**src/rtl/fifo_wr_arb.sv**
```systemverilog
// Round-robin write arbiter: NREQ requesters share one FIFO write port, and
// each grant lasts up to BURST beats before the grant is handed to the next requester.
module fifo_wr_arb #(
  parameter int DW    = 32,
  parameter int NREQ  = 4,
  parameter int BURST = 8,
  parameter int IW    = 2
) (
  input  logic                 clk,
  input  logic                 rst,
  input  logic [NREQ-1:0]      req,
  input  logic [NREQ*DW-1:0]   data,
  input  logic                 fifo_full,
  output logic [NREQ-1:0]      gnt,
  output logic                 push,
  output logic [DW-1:0]        din,
  output logic                 busy,
  output logic [IW-1:0]        owner
);

  localparam int CW = (BURST > 1) ? $clog2(BURST) : 1;

  typedef enum logic {
    S_IDLE  = 1'b0,
    S_BURST = 1'b1
  } state_t;

  state_t          state_q, state_d;
  logic [IW-1:0]   owner_q, owner_d;
  logic [IW-1:0]   rr_ptr_q, rr_ptr_d;
  logic [CW-1:0]   beat_cnt_q, beat_cnt_d;
  logic [NREQ-1:0] gnt_s;
  logic [DW-1:0]   din_s;
  logic            owner_req_s;
  logic            xfer_s;
  logic            last_beat_s;

  // First set request bit at or above ptr, wrapping modulo NREQ.
  function automatic logic [IW-1:0] pick_next(input logic [NREQ-1:0] r, input logic [IW-1:0] ptr);
    logic [IW-1:0] sel;
    logic          found;
    int            idx;
    sel   = ptr;
    found = 1'b0;
    for (int i = 0; i < NREQ; i++) begin
      idx = int'(ptr) + i;
      if (idx >= NREQ) idx = idx - NREQ;
      else             idx = idx;
      if (!found && r[idx]) begin
        sel   = IW'(idx);
        found = 1'b1;
      end else begin
        sel   = sel;
      end
    end
    return sel;
  endfunction

  function automatic logic [IW-1:0] inc_wrap(input logic [IW-1:0] o);
    if (int'(o) == NREQ - 1) return '0;
    else                     return o + IW'(1);
  endfunction

  assign owner_req_s = req[owner_q];
  assign xfer_s      = push;
  assign last_beat_s = (beat_cnt_q == CW'(BURST - 1));

  // Grant only the owner's beat, and only when the FIFO can take it.
  always_comb begin
    gnt_s = '0;
    din_s = '0;
    for (int i = 0; i < NREQ; i++) begin
      if ((state_q == S_BURST) && (owner_q == IW'(i)) && req[i] && !fifo_full) gnt_s[i] = 1'b1;
      else                                                                    gnt_s[i] = 1'b0;
    end
    for (int i = 0; i < NREQ; i++) begin
      din_s = din_s | (data[i*DW +: DW] & {DW{gnt_s[i]}});
    end
  end

  // Next-state logic for arbitration, burst length and rotation pointer.
  always_comb begin
    state_d    = state_q;
    owner_d    = owner_q;
    rr_ptr_d   = rr_ptr_q;
    beat_cnt_d = beat_cnt_q;
    case (state_q)
      S_IDLE: begin
        if (|req) begin
          owner_d    = pick_next(req, rr_ptr_q);
          beat_cnt_d = '0;
          state_d    = S_BURST;
        end else begin
          state_d    = S_IDLE;
        end
      end
      S_BURST: begin
        if (!owner_req_s) begin
          state_d  = S_IDLE;
          rr_ptr_d = inc_wrap(owner_q);
        end else if (xfer_s) begin
          if (last_beat_s) begin
            state_d  = S_IDLE;
            rr_ptr_d = inc_wrap(owner_q);
          end else begin
            beat_cnt_d = beat_cnt_q + CW'(1);
          end
        end else begin
          // fifo_full stall: hold everything, no timeout
          state_d = S_BURST;
        end
      end
      default: begin
        state_d = S_IDLE;
      end
    endcase
  end

  // State registers with asynchronous active-low reset.
  always_ff @(posedge clk or negedge rst) begin
    if (!rst) begin
      state_q    <= S_IDLE;
      owner_q    <= '0;
      rr_ptr_q   <= '0;
      beat_cnt_q <= '0;
    end else begin
      state_q    <= state_d;
      owner_q    <= owner_d;
      rr_ptr_q   <= rr_ptr_d;
      beat_cnt_q <= beat_cnt_d;
    end
  end

  assign gnt   = gnt_s;
  assign push  = |gnt_s;
  assign din   = din_s;
  assign busy  = (state_q == S_BURST);
  assign owner = owner_q;

endmodule

```
**config.mk**
```make
export PLATFORM = asap7
export DESIGN_NAME = fifo_wr_arb
export DESIGN_NICKNAME = d
export VERILOG_FILES = /design/src/rtl/fifo_wr_arb.sv
export SDC_FILE = /design/constraint.sdc
export NUM_CORES = 1
export LEC_CHECK = 0
export ABC_CLOCK_PERIOD_IN_PS = 270
export BUFFER_PORTS_ARGS = -buffer_cell BUFx2_ASAP7_75t_R
export CAP_MARGIN = 20
export CORE_MARGIN = 1
export CORE_UTILIZATION = 39
export CORNER = BC
export DETAILED_ROUTE_END_ITERATION = 8
export GPL_ROUTABILITY_DRIVEN = 1
export GPL_TIMING_DRIVEN = 0
export PLACE_DENSITY = 0.95
export SLEW_MARGIN = 0
export SYNTH_ARGS = -nofsm -noshare
export SYNTH_HDL_FRONTEND = slang
export SYNTH_SLANG_ARGS = --single-unit
```
**constraint.sdc**
```tcl
# times in ps, capacitances in fF
create_clock -name clk -period 270 [get_ports clk]
set_input_delay 40.5 -clock clk [delete_from_list [all_inputs] [get_ports clk]]
set_output_delay 40.5 -clock clk [all_outputs]
set_load 2 [all_outputs]
```
==> impl_summary.log, run 1 <==
[metrics] max_slew headroom: 0.8463
[metrics] number of top-level pins: 175
[metrics] Seq/Total Area, Yosys: 0.1628
[metrics] Detailed Routing Iterations Pass 1: 4
[metrics] f_max: roughly 4000 MHz
[metrics] critical path peak fanout: 10
[metrics] worst setup path start: owner[1]
[metrics] filler instances: 263
[metrics] Gate Count Post-Synth: around 140
[metrics] drt via density: approximately 7
[metrics] NetSw: 0.2287 mW
[metrics] final layout net count: ~460
[metrics] initial drt markers: between 80 and 90
[metrics] buffer and inverter count on the worst path: 3
[metrics] sw frac: 0.4254
[metrics] Max clock buf depth: 2
[metrics] cells on worst reg2reg path: 4
[metrics] worst flop-to-flop path startpoint: owner[1]
[metrics] layout cell share with drive strength beyond 1: 0.6380
[metrics] Clock Skews: approximately 1.4 ps
[metrics] Async SR Flop Fraction: 1.000
[metrics] crit-path max cell delay: roughly 60 ps
[metrics] placed wire-length estimate after detailed placement: 736.3 um
[metrics] relative contribution of the clock network to total power: 0.053
[metrics] status: complete, no violations
[metrics] detailed-routing wirelength on M2: 222 um
[metrics] area used by multi-input combinational logic: 13.66 um^2
[metrics] path type of the worst min-delay path: input port to async pin
[metrics] count of cell instances traversed by the critical path: 7
[metrics] PortBufs: about 170
[metrics] diodes inserted: 0
[metrics] worst skew pair latency: ~27 ps
[metrics] power per cell area: around 16,000 nW/um^2
[metrics] measured slew at the worst slew-check pin: slightly below 50 ps
[metrics] Critical Path Slowest Stage Cell: DFFASRHQNx1_ASAP7_75t_R
[metrics] average detailed-routed wire length per instance: around 2.2 um
[metrics] final routed DRC violation total: 0
[metrics] final max-slew violation count: 0
[metrics] cell chain of the critical path: INVx3 -> AND2x2 -> AND3x2 -> BUFx3 -> AO22x1 -> AO221x1 -> BUFx2
[metrics] Yosys cell types: 27
[metrics] # Max-Cap Violations: 0
[metrics] Hold Fails Final Rpt: 0
[metrics] CTS Root Buffer Type: BUFx2_ASAP7_75t_R
[metrics] setup repair after global routing missed its margin: false
[metrics] clock-pin transition on the worst setup and hold timing paths: roughly 10 ps
[metrics] area occupied by registers: a little over 3 um^2
[metrics] combinational share of power: 0.751
[metrics] termination of the worst setup path: din[29]
[metrics] power share of the sequential group: 0.196
[metrics] destination of the worst register-to-register timing path: beat_cnt_q[2]
[metrics] critical path class: flip-flop to output pin
[metrics] required time at the endpoint of the critical path: 230 ps
[metrics] Setup Total Neg Slack: 0 ps
[metrics] worst path arrival time: roughly 210 ps
[metrics] Internal: around 0.3 mW
[metrics] Post-CTS Resized: 0
[metrics] total of hold buffers inserted after clock tree synthesis: 0
[metrics] global-route congestion overflow total: 0
[metrics] worst-case vdd ir drop: 3.336 mV
[metrics] vias in the first global route: 2,431
[metrics] routed via count: roughly 2,700
[metrics] number of CTS-inserted buffers: 3
[metrics] crit share post-route: 0.9351
[metrics] die height: ~9 um
[metrics] Detail Route M3 WL: between 300 and 400 um
[metrics] post-layout min period: 252.5 ps
[metrics] Syn Std Cell Area: ~19 um^2
[metrics] Setup crit start kind: flip-flop
[metrics] number of buffers inserted by post-CTS setup repair: 0
[metrics] largest net degree at the start of global routing: 11
[metrics] area leader, netlist: AO221x1_ASAP7_75t_R
[metrics] wire length after detailed routing: about 830 um
[metrics] largest delay contributor family on the critical path: flip-flops
[metrics] Synthesis Warnings: 1
[metrics] die area: 79.42 um^2
[metrics] number of failing setup endpoints in the final timing report: 0
[metrics] leading cell types by total area after synthesis: AO221x1_ASAP7_75t_R 27%, AO22x1_ASAP7_75t_R 23%, DFFASRHQNx1_ASAP7_75t_R 16%
[metrics] Pleak: 18.68 nW
[metrics] Seq cells post-synth: 8
[metrics] H-tree depth: 1
[metrics] final weighted congestion in routability-driven placement: ~0.64
[metrics] CTS tree: built
[metrics] synth cell count leaders: 35 x AO221x1_ASAP7_75t_R, 32 x AO22x1_ASAP7_75t_R, 9 x INVx1_ASAP7_75t_R, 9 x NAND2x1_ASAP7_75t_R, 8 x DFFASRHQNx1_ASAP7_75t_R
[metrics] Cell Rows: 25
[metrics] share of the core filled with cells in the final layout: 0.7178
[metrics] Core ar.: 46.29 um^2
[metrics] Synth-to-Final Area Change: 78.33%
[metrics] Main synth FF type: DFFASRHQNx1_ASAP7_75t_R
[metrics] Final ANT Viol Nets: 0
[metrics] gr usage total: 0.1205
[metrics] die width: between 8 and 9 um
[metrics] share of Yosys cell area claimed by the top area cell type: 0.2739
[metrics] crit path capture type: output pin
[metrics] flop-to-flop setup slack: 81 ps
[metrics] Starting Density: 0.4025
[metrics] average cell area after synthesis: 0.1303 um^2
[metrics] count leader, synth: AO221x1_ASAP7_75t_R
[metrics] clock net sink count: 8
[metrics] M4 WL post-DR: ~160 um
[metrics] global-route wire length before repair: about 1200 um
sequential cells by signal, summed over array words and instances, names as in the netlist:
name	count
beat_cnt_q	3
owner	2
rr_ptr_q	2
busy	1
cell usage in the layout, fill, tap and decap left out, types with 3 or more instances in the layout:
cell and count:
DFFASRHQNx1_ASAP7_75t_R 8, INVx1_ASAP7_75t_R 9, AO221x1_ASAP7_75t_R 35, OA211x2_ASAP7_75t_R 3, BUFx3_ASAP7_75t_R 5, OA21x2_ASAP7_75t_R 5
AO22x1_ASAP7_75t_R 32, OR4x1_ASAP7_75t_R 4, TIEHIx1_ASAP7_75t_R 8, NAND2x1_ASAP7_75t_R 9, AOI21x1_ASAP7_75t_R 4, BUFx2_ASAP7_75t_R 183
how the worst min path moves through the flow:
stage / end / slack (ps) / cells after the start
global route: owner[1] / 9 / 1
global placement: beat_cnt_q[0] / 44 / 1
finish: rr_ptr_q[0] / 9 / 1
floorplan: beat_cnt_q[0] / 24 / 0
CTS: owner[0] / 9 / 1
detailed placement: beat_cnt_q[0] / 44 / 1
per-stage QoR:
step	setup slack, ps	cell area, um^2	hold WS (ps)	cells	power [mW]
2_1_floorplan	65.74	18.94	23.60	150	0.3785
3_3_place_gp	49.56	33.01	43.87	373	0.5046
3_5_place_dp	49.02	33.01	44.29	373	0.5099
4_1_cts	18.34	33.23	9.380	376	0.5387
5_1_grt	11.90	33.23	9.027	376	0.5556
6_report	17.52	33.23	9.073	376	0.5376
cell families (layout without fill, tap and decap cells):
logic type / after synthesis / after routing / share of synthesized area
AO/OA/AOI/OAI: 84 / 84 / 0.6072
buffers and inverters: 26 / 202 / 0.1017
AND/OR/NAND/NOR: 23 / 23 / 0.1174
flip-flops: 8 / 8 / 0.1628
other: 1 / 8 / 0.002347
XOR/XNOR: 1 / 1 / 0.008607
area by class of cell:
cell class              instances  area share
well taps                      50     0.04388
repair buffers                173      0.3796
flip-flops and latches          8     0.09127
tie cells                       8     0.01053
clock buffers                   3    0.006582
plain buffers                  15     0.04081
multi-input cells             108      0.4111
inverters                      11     0.01624
per-layer routing:
layer,share of wire,up-vias,track usage
M1,-,969,-
M2,0.27,1265,0.2339
M3,0.44,341,0.2463
M4,0.19,112,0.04407
M5,0.10,0,0.06209
M6,0,0,0
M7,0,-,0
power groups by stage:
stage	registers (mW)	clock network, mW	logic (mW)
6_report	0.105	0.0284	0.404
5_1_grt	0.107	0.0304	0.418
4_1_cts	0.105	0.0289	0.405
3_5_place_dp	0.106	0	0.404
3_3_place_gp	0.105	0	0.400
2_1_floorplan	0.103	0	0.275
(Power assumes the default switching activity.)
==> inputs of run 2 (changes only) <==
Settings changed: CORE_ASPECT_RATIO set to 1.1, CORE_UTILIZATION 39 to 38, PLACE_DENSITY 0.95 to 0.94.
==> impl_summary.log, run 2 (same netlist as run 1, synthesis figures left out) <==
[metrics] status: complete, no violations
[metrics] Detailed Routing Iterations Pass 1: 4
[metrics] area occupied by registers: a little over 3 um^2
[metrics] layout cell share with drive strength beyond 1: 0.6380
[metrics] post-route setup slack: around 16 ps
[metrics] Synth-to-Final Area Change: 78.64%
[metrics] worst skew pair latency: about 27 ps
[metrics] worst-case vdd ir drop: 2.999 mV
[metrics] Max clock buf depth: 2
[metrics] max_slew headroom: 0.8466
[metrics] initial drt markers: approximately 100
[metrics] vias in the first global route: 2,449
[metrics] worst path arrival time: 213 ps
[metrics] Pleak: 18.68 nW
[metrics] most common cell after layout, fill and taps aside: BUFx2_ASAP7_75t_R
[metrics] measured slew at the worst slew-check pin: roughly 50 ps
[metrics] crit share post-route: 0.9401
[metrics] critical path peak fanout: 10
[metrics] Clock Skews: between 1 and 1.5 ps
[metrics] Setup Total Neg Slack: 0 ps
[metrics] post-layout min period: between 200 and 300 ps
[metrics] register bank with the most flops: beat_cnt_q
[metrics] final routed DRC violation total: 0
[metrics] drt via density: roughly 6.9
[metrics] PortBufs: roughly 170
[metrics] clock-pin transition on the worst setup and hold timing paths: between 10 and 15 ps
[metrics] area used by multi-input combinational logic: 13.66 um^2
[metrics] max reg flops: 3
[metrics] worst setup slack before clock tree synthesis: approximately 47 ps
[metrics] number of top-level pins: 175
[metrics] die width: about 8.7 um
[metrics] Cell Rows: 26
[metrics] die area: 81.07 um^2
[metrics] filler instances: 276
[metrics] setup repair after global routing missed its margin: false
[metrics] number of CTS-inserted buffers: 3
[metrics] average detailed-routed wire length per instance: about 2.3 um
[metrics] global-route congestion overflow total: 0
[metrics] Setup crit start kind: flip-flop
[metrics] Hold Fails Final Rpt: 0
[metrics] Starting Density: 0.3996
[metrics] Core ar.: approximately 47 um^2
[metrics] crit path capture type: output pin
[metrics] critical path class: flip-flop to output pin
[metrics] total of hold buffers inserted after clock tree synthesis: 0
[metrics] placed wire-length estimate after detailed placement: between 700 and 800 um
[metrics] diodes inserted: 0
[metrics] tightest hold margin: 9.315 ps
[metrics] CTS Root Buffer Type: BUFx2_ASAP7_75t_R
[metrics] required time at the endpoint of the critical path: ~230 ps
[metrics] Post-CTS Resized: 0
[metrics] H-tree depth: 1
[metrics] Final ANT Viol Nets: 0
[metrics] # Max-Cap Violations: 0
[metrics] path type of the worst min-delay path: input port to async pin
[metrics] gr usage total: 0.1249
[metrics] clock net sink count: 8
[metrics] global-route wire length before repair: ~1300 um
[metrics] CTS tree: built
[metrics] final weighted congestion in routability-driven placement: between 0.6 and 0.7
[metrics] wire length after detailed routing: ~860 um
[metrics] f_max: ~3900 MHz
[metrics] number of standard cells in the final layout excluding fillers: ~380
[metrics] largest net degree at the start of global routing: 11
[metrics] power per cell area: about 16,000 nW/um^2
[metrics] flop-to-flop setup slack: slightly above 80 ps
[metrics] final layout net count: 463
[metrics] routed via count: about 2,600
[metrics] commonest cells after routing, fill and taps aside: 183 x BUFx2_ASAP7_75t_R, 35 x AO221x1_ASAP7_75t_R, 32 x AO22x1_ASAP7_75t_R, 9 x INVx1_ASAP7_75t_R, 9 x NAND2x1_ASAP7_75t_R
[metrics] number of buffers inserted by post-CTS setup repair: 0
[metrics] final max-slew violation count: 0
[metrics] number of failing setup endpoints in the final timing report: 0
[metrics] Post-Place Cells: around 380
[metrics] die height: ~9.3 um
[run 2: cell counts in the layout (fill, tap and decap cells not counted)]
No cell type changed its count.
[run 2: path summary, 6_finish.rpt]
| path | startpoint | cells after the start | to |
|---|---|---|---|
| worst max-delay path | owner[1] | 7 | din[29] |
| worst min-delay path | rst | 1 | owner[0] |
| worst max register to register | owner[1] | 4 | beat_cnt_q[2] |
| worst min register to register | beat_cnt_q[0] | 1 | beat_cnt_q[0] |
| max in group asynchronous | rst | 1 | beat_cnt_q[2] |
| min in group clk | beat_cnt_q[0] | 1 | beat_cnt_q[0] |
[run 2: worst max-delay path, stage by stage, from the launching register on]
cell                     delay (ps)
DFFASRHQNx1_ASAP7_75t_R          60
INVx3_ASAP7_75t_R                11
AND2x2_ASAP7_75t_R               16
AND3x2_ASAP7_75t_R               26
BUFx3_ASAP7_75t_R                20
AO22x1_ASAP7_75t_R               17
AO221x1_ASAP7_75t_R              16
BUFx2_ASAP7_75t_R                16
[run 2: final cells by class]
| type | instances | area share |
|---|---|---|
| tap | 52 | 0.04555 |
| timing repair buffer | 173 | 0.3789 |
| buffer | 15 | 0.04074 |
| clock buffer | 3 | 0.006570 |
| multi-input combinational | 108 | 0.4104 |
| inverter | 11 | 0.01621 |
| sequential | 8 | 0.09111 |
| tie | 8 | 0.01051 |
[run 2: metal layers]
metal / track usage / wire [um]
M5: 0.07607 / 96
M4: 0.07042 / 158
M6: 0 / 0
M7: 0 / 0
M3: 0.2418 / 369
M2: 0.2272 / 234
[run 2: power breakdown]
part | internal (mW) | switching, mW
Combinational | 0.218 | 0.186
Clock | 0.0148 | 0.0138
Sequential | 0.0763 | 0.0287
[run 2: through the flow]
stage	util	power [mW]	cell area, um^2
2_1_floorplan	-	0.3785	18.94
3_3_place_gp	0.7092	0.5043	33.07
3_5_place_dp	0.7092	0.5092	33.07
4_1_cts	0.7139	0.5381	33.29
5_1_grt	0.7139	0.5560	33.29
6_report	0.7139	0.5374	33.29
